## src/rtl/dcache_pkg.sv

```systemverilog
// Shared types and geometry for the direct-mapped write-through data cache.
package dcache_pkg;

    localparam int unsigned ADDR_W     = 32;
    localparam int unsigned NUM_SETS   = 8;
    localparam int unsigned INDEX_BITS = $clog2(NUM_SETS);
    localparam int unsigned TAG_BITS   = ADDR_W - INDEX_BITS - 2;
    localparam int unsigned CNT_W      = 16;

    typedef enum logic {
        IDLE,
        REFILL
    } state_e;

    typedef struct packed {
        logic                valid;
        logic [TAG_BITS-1:0] tag;
        logic [ADDR_W-1:0]   data;
    } line_t;

endpackage

```

## src/rtl/dcache_ctrl_sat_counter.sv

```systemverilog
// 16-bit event counter that sticks at all-ones instead of wrapping.
module sat_counter
    import dcache_pkg::*;
(
    input  logic             clk,
    input  logic             rst_n,
    input  logic             en,
    output logic [CNT_W-1:0] count
);

    logic [CNT_W-1:0] count_q;
    logic [CNT_W-1:0] count_d;

    // Next count: increment on enable unless already saturated.
    always_comb begin
        count_d = count_q;
        if (en && (count_q != '1)) begin
            count_d = count_q + 1'b1;
        end
    end

    // Count register.
    always_ff @(posedge clk or negedge rst_n) begin
        if (!rst_n) begin
            count_q <= '0;
        end else begin
            // NOTE: sequential state always uses non-blocking assignment so every flop samples pre-edge values.
            count_q <= count_d;
        end
    end

    assign count = count_q;

endmodule

```

## src/rtl/dcache_ctrl.sv

```systemverilog
// Direct-mapped, write-through, no-write-allocate data-cache controller.
// Load hits are served combinationally; a load miss spends one extra cycle
// in REFILL while the word is fetched from the combinational RAM.
module dcache_ctrl
    import dcache_pkg::*;
#(
    parameter int ADDRESS_LENGTH = ADDR_W,
    parameter int SETS           = NUM_SETS
) (
    input  logic                      clk,
    input  logic                      rst_n,
    input  logic                      cpu_re,
    input  logic                      cpu_sw,
    input  logic                      cpu_sh,
    input  logic                      cpu_sb,
    input  logic [ADDRESS_LENGTH-1:0] cpu_addr,
    input  logic [ADDRESS_LENGTH-1:0] cpu_wd,
    input  logic                      flush,
    output logic [ADDRESS_LENGTH-1:0] cpu_rd,
    output logic                      stall,
    output logic [ADDRESS_LENGTH-1:0] mem_a,
    output logic [ADDRESS_LENGTH-1:0] mem_wd,
    output logic                      mem_sw,
    output logic                      mem_sh,
    output logic                      mem_sb,
    input  logic [ADDRESS_LENGTH-1:0] mem_rd,
    output logic [CNT_W-1:0]          hit_count,
    output logic [CNT_W-1:0]          miss_count
);

    state_e                     state_q, state_d;
    line_t                      lines_q [SETS];
    line_t                      lines_d [SETS];
    logic [ADDRESS_LENGTH-1:2]  refill_word_q, refill_word_d;
    logic                       just_filled_q, just_filled_d;

    logic [1:0]            off;
    logic [INDEX_BITS-1:0] idx;
    logic [TAG_BITS-1:0]   tag;
    logic [INDEX_BITS-1:0] refill_idx;
    logic [TAG_BITS-1:0]   refill_tag;
    line_t                 cur_line;
    logic                  hit;
    logic                  st_b, st_h, st_w, is_store;
    logic                  store_go, load_hit, load_miss, misaligned;
    logic [3:0]            byte_en;
    logic [ADDRESS_LENGTH-1:0] wd_shift, merged;

    assign off        = cpu_addr[1:0];
    assign idx        = cpu_addr[INDEX_BITS+1:2];
    assign tag        = cpu_addr[ADDRESS_LENGTH-1:INDEX_BITS+2];
    assign refill_idx = refill_word_q[INDEX_BITS+1:2];
    assign refill_tag = refill_word_q[ADDRESS_LENGTH-1:INDEX_BITS+2];
    assign cur_line   = lines_q[idx];
    assign hit        = cur_line.valid && (cur_line.tag == tag);

    // Byte strobes resolve with priority sb > sh > sw; any store beats a load.
    assign st_b       = cpu_sb;
    assign st_h       = cpu_sh && !cpu_sb;
    assign st_w       = cpu_sw && !cpu_sh && !cpu_sb;
    assign is_store   = cpu_sb || cpu_sh || cpu_sw;
    assign store_go   = (state_q == IDLE) && is_store;
    assign load_hit   = (state_q == IDLE) && cpu_re && !is_store && hit;
    assign load_miss  = (state_q == IDLE) && cpu_re && !is_store && !hit;
    assign misaligned = (st_h && (off == 2'd3)) || (st_w && (off != 2'd0));

    // Byte-lane merge of right-aligned store data into the cached word.
    always_comb begin
        // NOTE: every always_comb output gets a default first so no path leaves it unassigned (no latch).
        byte_en  = st_b ? (4'b0001 << off) : (st_h ? (4'b0011 << off) : 4'b1111);
        wd_shift = cpu_wd << {off, 3'b000};
        merged   = cur_line.data;
        for (int b = 0; b < 4; b++) begin
            if (byte_en[b]) begin
                merged[8*b +: 8] = wd_shift[8*b +: 8];
            end
        end
    end

    // CPU and RAM side outputs; all held quiet while reset is asserted.
    always_comb begin
        cpu_rd = '0;
        stall  = 1'b0;
        mem_a  = '0;
        mem_wd = '0;
        mem_sw = 1'b0;
        mem_sh = 1'b0;
        mem_sb = 1'b0;
        if (rst_n) begin
            if (state_q == REFILL) begin
                stall = 1'b1;
                mem_a = {refill_word_q, 2'b00};
            end else if (store_go) begin
                mem_a  = cpu_addr;
                mem_wd = cpu_wd;
                mem_sw = st_w;
                mem_sh = st_h;
                mem_sb = st_b;
            end else if (load_hit) begin
                cpu_rd = cur_line.data;
            end else if (load_miss) begin
                stall = 1'b1;
                mem_a = {cpu_addr[ADDRESS_LENGTH-1:2], 2'b00};
            end
        end
    end

    // Next FSM state and line contents; flush overrides everything at the edge.
    always_comb begin
        state_d       = state_q;
        lines_d       = lines_q;
        refill_word_d = refill_word_q;
        just_filled_d = 1'b0;
        case (state_q)
            IDLE: begin
                if (load_miss) begin
                    state_d       = REFILL;
                    refill_word_d = cpu_addr[ADDRESS_LENGTH-1:2];
                end else if (store_go && hit) begin
                    if (misaligned) begin
                        lines_d[idx].valid = 1'b0;
                    end else begin
                        lines_d[idx].data = merged;
                    end
                end
            end
            REFILL: begin
                state_d = IDLE;
                if (!flush) begin
                    lines_d[refill_idx] = '{valid: 1'b1, tag: refill_tag, data: mem_rd};
                    just_filled_d       = 1'b1;
                end
            end
            default: state_d = IDLE;
        endcase
        if (flush) begin
            for (int i = 0; i < SETS; i++) begin
                lines_d[i].valid = 1'b0;
            end
        end
    end

    // FSM, line array and refill bookkeeping registers.
    always_ff @(posedge clk or negedge rst_n) begin
        if (!rst_n) begin
            state_q       <= IDLE;
            refill_word_q <= '0;
            just_filled_q <= 1'b0;
            // NOTE: the whole line array is reset; it is tiny, and it keeps tag/data free of X as well as clearing valid.
            for (int i = 0; i < SETS; i++) begin
                lines_q[i] <= '0;
            end
        end else begin
            state_q       <= state_d;
            refill_word_q <= refill_word_d;
            just_filled_q <= just_filled_d;
            lines_q       <= lines_d;
        end
    end

    // The lookup right after a fill is the replayed miss, so it is not a hit.
    sat_counter u_hit_cnt (
        .clk   (clk),
        .rst_n (rst_n),
        .en    (load_hit && !just_filled_q),
        .count (hit_count)
    );

    sat_counter u_miss_cnt (
        .clk   (clk),
        .rst_n (rst_n),
        .en    (load_miss),
        .count (miss_count)
    );

endmodule

```

## config.mk

```make
export PLATFORM = asap7
export DESIGN_NAME = dcache_ctrl
export DESIGN_NICKNAME = d
export VERILOG_FILES = /design/src/rtl/dcache_pkg.sv /design/src/rtl/dcache_ctrl_sat_counter.sv /design/src/rtl/dcache_ctrl.sv
export SDC_FILE = /design/constraint.sdc
export NUM_CORES = 1
export LEC_CHECK = 0
export BUFFER_PORTS_ARGS = -buffer_cell BUFx4_ASAP7_75t_R
export CAP_MARGIN = 20
export CELL_PAD_IN_SITES_DETAIL_PLACEMENT = 1
export CELL_PAD_IN_SITES_GLOBAL_PLACEMENT = 1
export CORE_UTILIZATION = 40
export CORNER = WC
export CTS_CLUSTER_DIAMETER = 15
export DETAILED_ROUTE_END_ITERATION = 8
export PLACE_DENSITY_LB_ADDON = 0.1
export SYNTH_ARGS = -nofsm -noshare
export SYNTH_HDL_FRONTEND = slang
export SYNTH_SLANG_ARGS = --single-unit
```

## constraint.sdc

```tcl
# times in ps, capacitances in fF
create_clock -name clk -period 1015 [get_ports clk]
set_input_delay 203 -clock clk [delete_from_list [all_inputs] [get_ports clk]]
set_output_delay 203 -clock clk [all_outputs]
set_load 5 [all_outputs]
```

==> results.md, run 1 <==
* Worst setup SP type: input pin
* Clock Latency Late Sink at 141 ps
* Crit end category: output port
* Delay-heaviest family, CP: simple AND/OR/NAND/NOR gates
* Ranking of synthesized cells by area: DFFASRHQNx1, AO221x1, OA21x2
* Initial DRC Count at 1350
* Synth warn at 1
* Die Wd at 36.5 um
* GR Overflow Total at 0
* Max Clock Freq at 958 MHz
* Post-detail-place hpwl at roughly 11 mm
* Rel. slew slack at 0.0765
* Mean Syn Cell Area at 0.146 um2
* Worst hold slack at 68.2 ps
* Failing checks: setup timing
* Global-route M4 utilization at 0.0283
* Arrival time worst endpoint at 841 ps
* Pleak at 6130 nW
* Core ar. at 1180 um2
* Pre-Repair DR Iteration Count at 8
* N_diodes at 0
* Synth top area share at 0.434
* Peak VDD IR at 1.17 mV
* Number of global-route vias before repair at 33800
* Yosys reg bits at approximately 540
* Reg-to-reg slack, setup at approximately 170 ps
* WL/cell at between 3 and 4 um
* Post-synth top flop: DFFASRHQNx1
* Slowest cell on crit path: OR4x1
* Worst-Margin Slew at 296 ps
* Share of layout cells above drive strength 1 at 0.300
* Crit path cell chain: BUFx12f -> INVx8 -> BUFx12f -> BUFx2 -> AO21x1 -> OA222x2 -> AND3x1 -> OR4x1 -> OR5x1 -> OR4x1 -> OR2x6 -> BUFx12f -> AND4x1 -> OA21x2 -> BUFx6f
* Cell Pwr Density at 2690 nW/um2
* Compound-Gate Fraction of Synth Area at 0.312
* Cells after Synth at 3265
* Post-synthesis sequential area ratio at 0.434
* Synth async-reset ratio at 1.00
* Largest family of logic cells by synthesized area: compound AO/OA/AOI/OAI gates
* Worst setup path category: in2out
* Clock Skew at 14.9 ps
* Final Setup Violations at 62
* Simple-gate share of the synthesized area at 0.155
* Max Cap Viol at 0
* Post-route setup slack at -29.3 ps
* Commonest cells after routing, fill and taps aside: DFFASRHQNx1, TIEHIx1, INVx1
* Clock Path Buffers at 3
* Die height at 36.5 um
* Post-synth cell types at 41
* Global-route wire length before repair at 23.3 mm
* Post-synth top area cell: DFFASRHQNx1
* Cell Area, Synth at 475 um2
* Largest net degree at the start of global routing at between 60 and 70
* Min Clock Period, post-route at between 1000 and 1500 ps
* Net count, final at 4176
* Slew Viols, Final at 0
* DP Worst Slack at -102 ps
* CTS tree: done
* Sum of negative setup slack at -1361 ps
* CTS sink cnt at 544
* Worst path required time at just over 800 ps
* TritonCTS Buffers at 36
* Worst hold path type: in2async
* RSZ-0062 raised after global routing: yes
* GR Util M2 at 0.339
* Cell Rows at 127
* M3 GRT Util at 0.315
* Worst path most repeated cell: BUFx12f
* Die footprint at approximately 1300 um2
* Starting density of the core at 0.403
* Max stage delay on crit path at slightly above 70 ps
* Post-route ant nets at 0
* Drt total wl at 16.8 mm
* XOR/XNOR share of the synthesized area at 0.0136
* Post-synthesis adder-cell area fraction at 0
* Final hold violations at 0
* All-Layer GR Usage at 0.148
* PortBufs at 234
* Clk slew on worst S/H paths at just under 20 ps
* CTS Root Cell: BUFx8
* Hold-fix buffers at CTS at 0
* Buf+Inv Stages, Crit Path at 6
* Outcome: finished with violations
* Ports at approximately 240
* Post-DR vias/cell at 8.91
* Vias after detailed routing at slightly below 40000
* H-tree level count at 2
* Area Growth Syn to Fin at 17.6%
* Crit Path Max Fanout at 7
* Placer congestion estimate at 0.592
* GRT busiest layer: M2
* Period utilisation layout at 1.03
* # DRC at 0
[kinds of logic (layout without fill, tap and decap cells)]
family          Yosys count  after routing
compound gates         1184           1184
xor+xnor                 40             40
buf+inv                 681            967
flops                   544            544
other cells               1            544
simple gates            815            815
[worst paths after layout]
check,startpoint,endpoint,cells after the start
worst max-delay path,cpu_addr[4],mem_a[6],15
worst min-delay path,rst_n,u_hit_cnt.count[5],1
worst max register to register,lines_q[395],refill_word_q[12],13
worst min register to register,lines_q[384],lines_q[384],1
max in group asynchronous,rst_n,lines_q[419],4
min in group clk,lines_q[384],lines_q[384],1
[through the flow]
| stage | utilization | cells | total power [mW] | area (um2) |
|---|---|---|---|---|
| after floorplan | - | 3808 | 0.986 | 500 |
| after global placement | 0.452 | 4324 | 1.10 | 533 |
| after detailed placement | 0.452 | 4324 | 1.10 | 533 |
| after CTS | 0.470 | 4398 | 1.50 | 555 |
| after global routing | 0.474 | 4412 | 1.55 | 559 |
| final | 0.474 | 4412 | 1.50 | 559 |
[final cells by class]
| type | count | area (um2) |
|---|---|---|
| well taps | 318 | 9.27 |
| inverters | 390 | 17.4 |
| multi-input cells | 2039 | 231 |
| repair buffers | 518 | 57.7 |
| clock inverters | 11 | 1.15 |
| flip-flops and latches | 544 | 206 |
| fillers | 7523 | 621 |
| clock buffers | 48 | 12.8 |
| tie cells | 544 | 23.8 |
[repair_timing]
action / CTS / global route
pin swaps: 17 / 21
gates cloned: 6 / 6
setup buffers: 10 / 8
endpoints found under the setup margin: 63 / 63
gates resized for setup: 161 / 97
[Yosys cell counts, types with 4 or more instances]
cell / count
OAI21x1: 16
AO21x1: 169
AND2x2: 201
BUFx6f: 22
OA21x2: 278
INVx1: 388
AO22x1: 13
OR3x1: 61
AOI21x1: 18
OR4x1: 52
NOR2x1: 57
DFFASRHQNx1: 544
AOI22x1: 192
OA222x2: 4
OA22x2: 19
XNOR2x2: 32
OA211x2: 41
BUFx3: 43
OA33x2: 7
NAND2x1: 271
OR2x2: 31
AO32x1: 13
AND3x1: 80
OAI22x1: 130
BUFx2: 225
AO221x1: 274
AND4x1: 46
NOR3x1: 4
OR5x1: 10
XOR2x2: 6
[where the power goes]
part           internal [mW]  leakage [nW]  switching, mW  total [mW]
logic                  0.213          4410          0.218       0.436
clock network          0.210           289          0.190       0.401
registers              0.582          1430         0.0840       0.667
total                   1.01          6130          0.493        1.50
[metal layers]
metal,wire length (um),vias up
M3,8520,3000
M7,0,-
M4,1850,393
M1,-,12800
M6,1,0
M5,661,2
M2,5810,23200
[flip-flops by register name (all words and copies together), names as in the netlist]
signal	flops
refill_word_q	30
lines_q	480
u_hit_cnt.count	16
just_filled_q	1
state_q	1
u_miss_cnt.count	16
(Power assumes the default switching activity.)
==> run 2, diff against run 1 <==
- clock period: 1015 -> 866 ps (I/O delays scaled with it)
==> results.md, run 2 (synthesized netlist as in run 1, its figures left out) <==
* Comb power frac at 0.290 (about the same)
* Clock Latency Late Sink at 140 ps (about the same)
* Pleak at 6220 nW (+1.6%)
* Max stage delay on crit path at 78 ps (+5 ps)
* Global-route wire length before repair at 23.5 mm (+0.75%)
* Worst Setup SP: cpu_addr[2]
* Post-DR vias/cell at 8.87 (-0.48%)
* DP Area at 537 um2 (+0.60%)
* Slowest cell on crit path: OR4x1
* RSZ-0062 raised after global routing: yes
* Wl on M2 at 5.64 mm (-2.9%)
* Multi-input logic area at 231 um2 (+0.21%)
* Register area at 206 um2 (unchanged)
* Post-detail-place hpwl at 11.3 mm (+1.0%)
* Biggest regs: lines_q x480, refill_word_q x30
* Final hold violations at 0 (unchanged)
* Max Cap Viol at 0 (unchanged)
* Vias after detailed routing at 39400 (+0.17%)
* Outcome: finished with violations
* Die footprint at 1330 um2 (unchanged)
* GR Util M2 at 0.333 (-0.00631)
* Commonest cells after routing, fill and taps aside: DFFASRHQNx1, TIEHIx1, INVx1
* Final Cell Area at 563 um2 (+0.67%)
* WL/cell at 3.79 um (-0.58%)
* Share of layout cells above drive strength 1 at 0.304 (+0.00420)
* Crit Path Max Fanout at 8 (+1)
* Crit Reg-Reg Endpoint: refill_word_q[25]
* CTS Root Cell: BUFx8
* Reg-to-reg slack, setup at 56 ps (-117 ps)
* Hold-fix buffers at CTS at 0 (unchanged)
* Switching portion of total power at 0.326 (-0.00156)
* CTS sink cnt at 544 (unchanged)
* M3 GRT Util at 0.321 (+0.00623)
* Cell Pwr Density at 3180 nW/um2 (+18%)
* Net count, final at 4201 (+0.60%)
* Largest net degree at the start of global routing at 71 (+2.9%)
* Initial DRC Count at 1208 (-11%)
* Ports at 235 (unchanged)
* Largest register FFs at 480 (unchanged)
* Peak VDD IR at 1.50 mV (+28%)
* Clk pwr share at 0.272 (+0.006)
* Starting density of the core at 0.403 (unchanged)
* DP Worst Slack at -175 ps (-73.2 ps)
* Drt total wl at 16.9 mm (about the same)
* Clock Path Buffers at 3 (unchanged)
* Flop pwr share at 0.439 (-0.005)
* Max Clock Freq at 996 MHz
* Clock Skew at 14.4 ps (-0.519 ps)
* Worst path required time at 693 ps (-119 ps)
* Worst r2r path cells at 13 (unchanged)
* Arrival time worst endpoint at 831 ps (-10 ps)
* # DRC at 0 (unchanged)
* Area Growth Syn to Fin at 18.4%
* Period utilisation layout at 1.16
* Worst hold path type: in2async
* Final Setup Violations at 63 (+1.6%)
* TritonCTS Buffers at 36 (unchanged)
* Worst-Margin Slew at 276 ps (-19.4 ps)
* N_diodes at 0 (unchanged)
* Largest reg by FF count: lines_q
* H-tree level count at 2 (unchanged)
* Worst setup SP type: input pin
* CTS tree: done
* Crit end category: output port
* Internal power at 1.20 mW (+19%)
* Die height at 36.5 um (unchanged)
* Rel. slew slack at 0.137 (+0.0607)
* PortBufs at 234 (unchanged)
* Worst setup path category: in2out
* Placer congestion estimate at 0.590 (-0.22%)
* Number of global-route vias before repair at 33800 (-0.19%)
* Net Switching at 583 uW (+18%)
* Clk slew on worst S/H paths at 22 ps (+2 ps)
* WL M3 at 8.62 mm (+1.2%)
* All-Layer GR Usage at 0.149 (+0.000932)
* Slew Viols, Final at 0 (unchanged)
* Die Wd at 36.5 um (unchanged)
* Global-route M4 utilization at 0.0383 (+0.00995)
* DR WL M4 at 2.04 mm (+10%)
* Worst r2r src: lines_q[341]
* Fillers at 7479 (-0.58%)
* Min Clock Period, post-route at 1004 ps
* GR Overflow Total at 0 (unchanged)
* Failing checks: setup timing
* Post-route ant nets at 0 (unchanged)
* Crit path cell chain: BUFx12f -> INVx4 -> BUFx4f -> NAND2x1 -> OA211x2 -> OR4x1 -> XOR2x2 -> OR4x1 -> NOR3x1 -> AND4x2 -> AND3x4 -> BUFx12f -> AND2x4 -> BUFx6f
* Cell Rows at 127 (unchanged)
* Core ar. at 1180 um2 (unchanged)
* GRT busiest layer: M2
* Pre-Repair DR Iteration Count at 5 (-3)
* Post-route setup slack at -138 ps (-109 ps)
==> run 2: worst max-delay path, delay by kind of cell <==
family / cells / cell delay, ps
AO/OA/AOI/OAI: 1 / 55
buffers and inverters: 5 / 164
AND/OR/NAND/NOR: 7 / 362
XOR/XNOR: 1 / 54
==> run 2: per-stage QoR <==
stage               total power, mW  std cells  hold slack (ps)   util  setup TNS (ps)
floorplan                      1.16       3808             78.3      -           -4249
global placement               1.30       4349             81.9  0.455          -34471
detailed placement             1.30       4349             82.1  0.455          -34958
CTS                            1.79       4439             19.5  0.476           -7876
global route                   1.84       4441             18.1  0.477           -8620
finish                         1.79       4441             29.1  0.477           -8028
==> run 2: worst max path at each step <==
stage / to / slack (ps) / cells after the start
finish: cpu_rd[22] / -138 / 14
global route: cpu_rd[29] / -141 / 12
CTS: mem_a[19] / -130 / 12
detailed placement: cpu_rd[15] / -175 / 14
global placement: cpu_rd[13] / -171 / 14
floorplan: mem_a[4] / -83 / 15
==> run 2: layout make-up <==
| type | count | area share |
|---|---|---|
| Clock buffer | 54 | 0.0245 |
| Clock inverter | 9 | 0.00184 |
| Inverter | 390 | 0.0307 |
| Multi-Input combinational cell | 2039 | 0.411 |
| Sequential cell | 544 | 0.367 |
| Tap cell | 318 | 0.0165 |
| Tie cell | 544 | 0.0423 |
| Timing Repair Buffer | 543 | 0.107 |
==> run 2: what timing repair did <==
item | 4_1_cts | 5_1_grt
hold endpoints to repair | 0 | 0
setup buffers | 18 | 2
gates resized for setup | 240 | 12
pin swaps | 43 | 16
cloned | 9 | 0
endpoints found under the setup margin | 63 | 63
==> run 2: per-layer routing <==
| metal | vias to the layer above | part of all wire |
|---|---|---|
| M1 | 12800 | - |
| M2 | 23100 | 0.33 |
| M3 | 3120 | 0.51 |
| M4 | 373 | 0.12 |
| M5 | 0 | 0.032 |
| M6 | 0 | 0 |
| M7 | - | 0 |
==> run 2: power by group through the flow <==
stage               Sequential [mW]  Combinational, mW  Clock (mW)
finish                        0.785              0.518       0.486
global route                  0.791              0.540       0.505
CTS                           0.784              0.515       0.487
detailed placement            0.793              0.505           0
global placement              0.794              0.502           0
floorplan                     0.775              0.381           0
==> run 3, diff against run 2 <==
- CORE_UTILIZATION: 40 -> 45
==> results.md, run 3 (synthesized netlist as in run 1, its figures left out) <==
* Largest net degree at the start of global routing at 67 (-5.6%)
* Global-route M4 utilization at 0.0401 (+0.00180)
* GR Util M2 at 0.361 (+0.0280)
* N_diodes at 0 (unchanged)
* Worst hold path type: in2async
* Peak VDD IR at 2.38 mV (+59%)
* Die height at 34.5 um (-5.4%)
* Post-route setup slack at -136 ps (+1.78 ps)
* CTS tree: done
* CTS sink cnt at 544 (unchanged)
* Delay-heaviest family, CP: simple AND/OR/NAND/NOR gates
* Die footprint at 1190 um2 (-11%)
* Switching portion of total power at 0.327 (+0.00117)
* Crit Reg-Reg Endpoint: lines_q[445]
* Starting density of the core at 0.452 (+0.0490)
* Largest reg by FF count: lines_q
* WL M3 at 8.56 mm (-0.75%)
* Pre-Repair DR Iteration Count at 5 (unchanged)
* Non-filler cells, final at 4441 (unchanged)
* DP Area at 537 um2 (about the same)
* Final hold violations at 0 (unchanged)
* Worst r2r src: lines_q[413]
* Drt total wl at 16.8 mm (-0.43%)
* Slowest cell on crit path: OR5x1
* Worst setup SP type: input pin
* Die Wd at 34.5 um (-5.4%)
* Post-route ant nets at 0 (unchanged)
* Internal power at 1.19 mW (-0.38%)
* Slew Viols, Final at 0 (unchanged)
* Pwr Total at 1.78 mW (-0.20%)
* # DRC at 0 (unchanged)
* Commonest cells after routing, fill and taps aside: DFFASRHQNx1, TIEHIx1, INVx1
* Fillers at 7037 (-5.9%)
* Max Cap Viol at 0 (unchanged)
* Cell Pwr Density at 3170 nW/um2 (-0.37%)
* Clock Path Buffers at 3 (unchanged)
* Final Setup Violations at 63 (unchanged)
* Max stage delay on crit path at 82 ps (+4 ps)
* Crit path cell chain: BUFx12f -> BUFx12f -> BUFx2 -> OR3x1 -> OA222x2 -> OA211x2 -> XNOR2x1 -> OR5x1 -> NOR2x1 -> AND4x2 -> AND3x4 -> BUFx12f -> AND2x4 -> BUFx6f
* Post-detail-place hpwl at 11.2 mm (-1.0%)
* RSZ-0062 raised after global routing: yes
* Worst Setup SP: cpu_addr[3]
* Wl on M2 at 5.26 mm (-6.8%)
* GR Overflow Total at 0 (unchanged)
* Global-route wire length before repair at 23.6 mm (+0.44%)
* Crit Path Max Fanout at 9 (+1)
* Ports at 235 (unchanged)
* DR WL M4 at 2.24 mm (+9.9%)
* Final Cell Area at 564 um2 (+0.17%)
* Worst-Margin Slew at 301 ps (+24.9 ps)
* Vias after detailed routing at 40000 (+1.6%)
* Biggest regs: lines_q x480, refill_word_q x30
* All-Layer GR Usage at 0.164 (+0.0149)
* Flop pwr share at 0.439 (about the same)
* Reg-to-reg slack, setup at 38 ps (-18 ps)
* Clk slew on worst S/H paths at 21 ps (-2 ps)
* Clock Skew at 15.6 ps (+1.25 ps)
* DP Worst Slack at -191 ps (-16.1 ps)
* Clk pwr share at 0.268 (-0.004)
* Number of global-route vias before repair at 35500 (+5.1%)
* Worst path required time at 693 ps (about the same)
* Max Clock Freq at 998 MHz (+0.18%)
* M3 GRT Util at 0.354 (+0.0328)
* TritonCTS Buffers at 36 (unchanged)
* Clock Latency Late Sink at 144 ps (+4 ps)
* Period utilisation layout at 1.16 (-0.00205)
* GRT busiest layer: M2
* Post-DR vias/cell at 9.01 (+1.6%)
* Largest register FFs at 480 (unchanged)
* Net count, final at 4219 (+0.43%)
* Comb power frac at 0.294 (+0.004)
* Core ar. at 1050 um2 (-11%)
* Outcome: finished with violations
* Placer congestion estimate at 0.607 (+2.8%)
* Worst r2r path cells at 14 (+1)
* Worst path most repeated cell: BUFx12f
* Cell Rows at 120 (-5.5%)
* Share of layout cells above drive strength 1 at 0.307 (+0.00310)
* Area Growth Syn to Fin at 18.6%
* Arrival time worst endpoint at 829 ps (-2 ps)
* Net Switching at 584 uW (+0.15%)
* Crit end category: output port
* Failing checks: setup timing
* Rel. slew slack at 0.0593 (-0.0779)
* Worst hold slack at 26.7 ps (-2.38 ps)
* WL/cell at 3.78 um (-0.43%)
* Buf+Inv Stages, Crit Path at 5 (unchanged)
* H-tree level count at 2 (unchanged)
* Hold-fix buffers at CTS at 0 (unchanged)
* Initial DRC Count at 1366 (+13%)
* CTS Root Cell: BUFx8
* Placed Cells incl. Taps at 4347 (-0.046%)
* PortBufs at 234 (unchanged)
* Pleak at 6240 nW (+0.28%)
* Min Clock Period, post-route at 1002 ps (-1.78 ps)
* Worst setup path category: in2out
## run 3: timing repair
action	CTS	global route
endpoints found under the hold margin	0	0
resized for setup	250	4
setup buffers	23	6
setup endpoints to repair	63	63
gates cloned	4	0
pin swaps	55	18
## run 3: area by class of cell
type,count,area (um2),share of cell area
tie,544,23.8,0.0422
clock buffer,54,13.4,0.0238
tap,301,8.78,0.0156
multi-input combinational,2039,231,0.410
clock inverter,8,1.08,0.00191
inverter,390,17.3,0.0307
timing repair buffer,561,61.8,0.110
sequential,544,206,0.366
## run 3: layer usage
metal,share of wire,vias to the layer above
M1,-,12900
M2,0.31,23000
M3,0.51,3681
M4,0.13,490
M5,0.043,4
M6,0.00012,2
M7,0.00018,-
## run 3: power groups by stage
stage | clock (mW) | sequential (mW) | combinational, mW
2_1_floorplan | 0 | 0.775 | 0.381
3_3_place_gp | 0 | 0.789 | 0.498
3_5_place_dp | 0 | 0.792 | 0.504
4_1_cts | 0.477 | 0.782 | 0.517
5_1_grt | 0.496 | 0.789 | 0.544
6_report | 0.477 | 0.783 | 0.524
## run 3: per-stage QoR
step,utilization,TNS (ps)
detailed placement,0.511,-38934
global route,0.536,-8909
finish,0.536,-8249
global placement,0.511,-37689
CTS,0.535,-8118
floorplan,-,-4249
## run 3: worst max path at each step
stage	depth (start not counted)	end	slack (ps)
detailed placement	15	mem_a[14]	-191
global route	12	mem_a[10]	-151
global placement	15	mem_a[21]	-188
finish	14	cpu_rd[24]	-136
CTS	12	mem_a[4]	-138
floorplan	15	mem_a[4]	-83
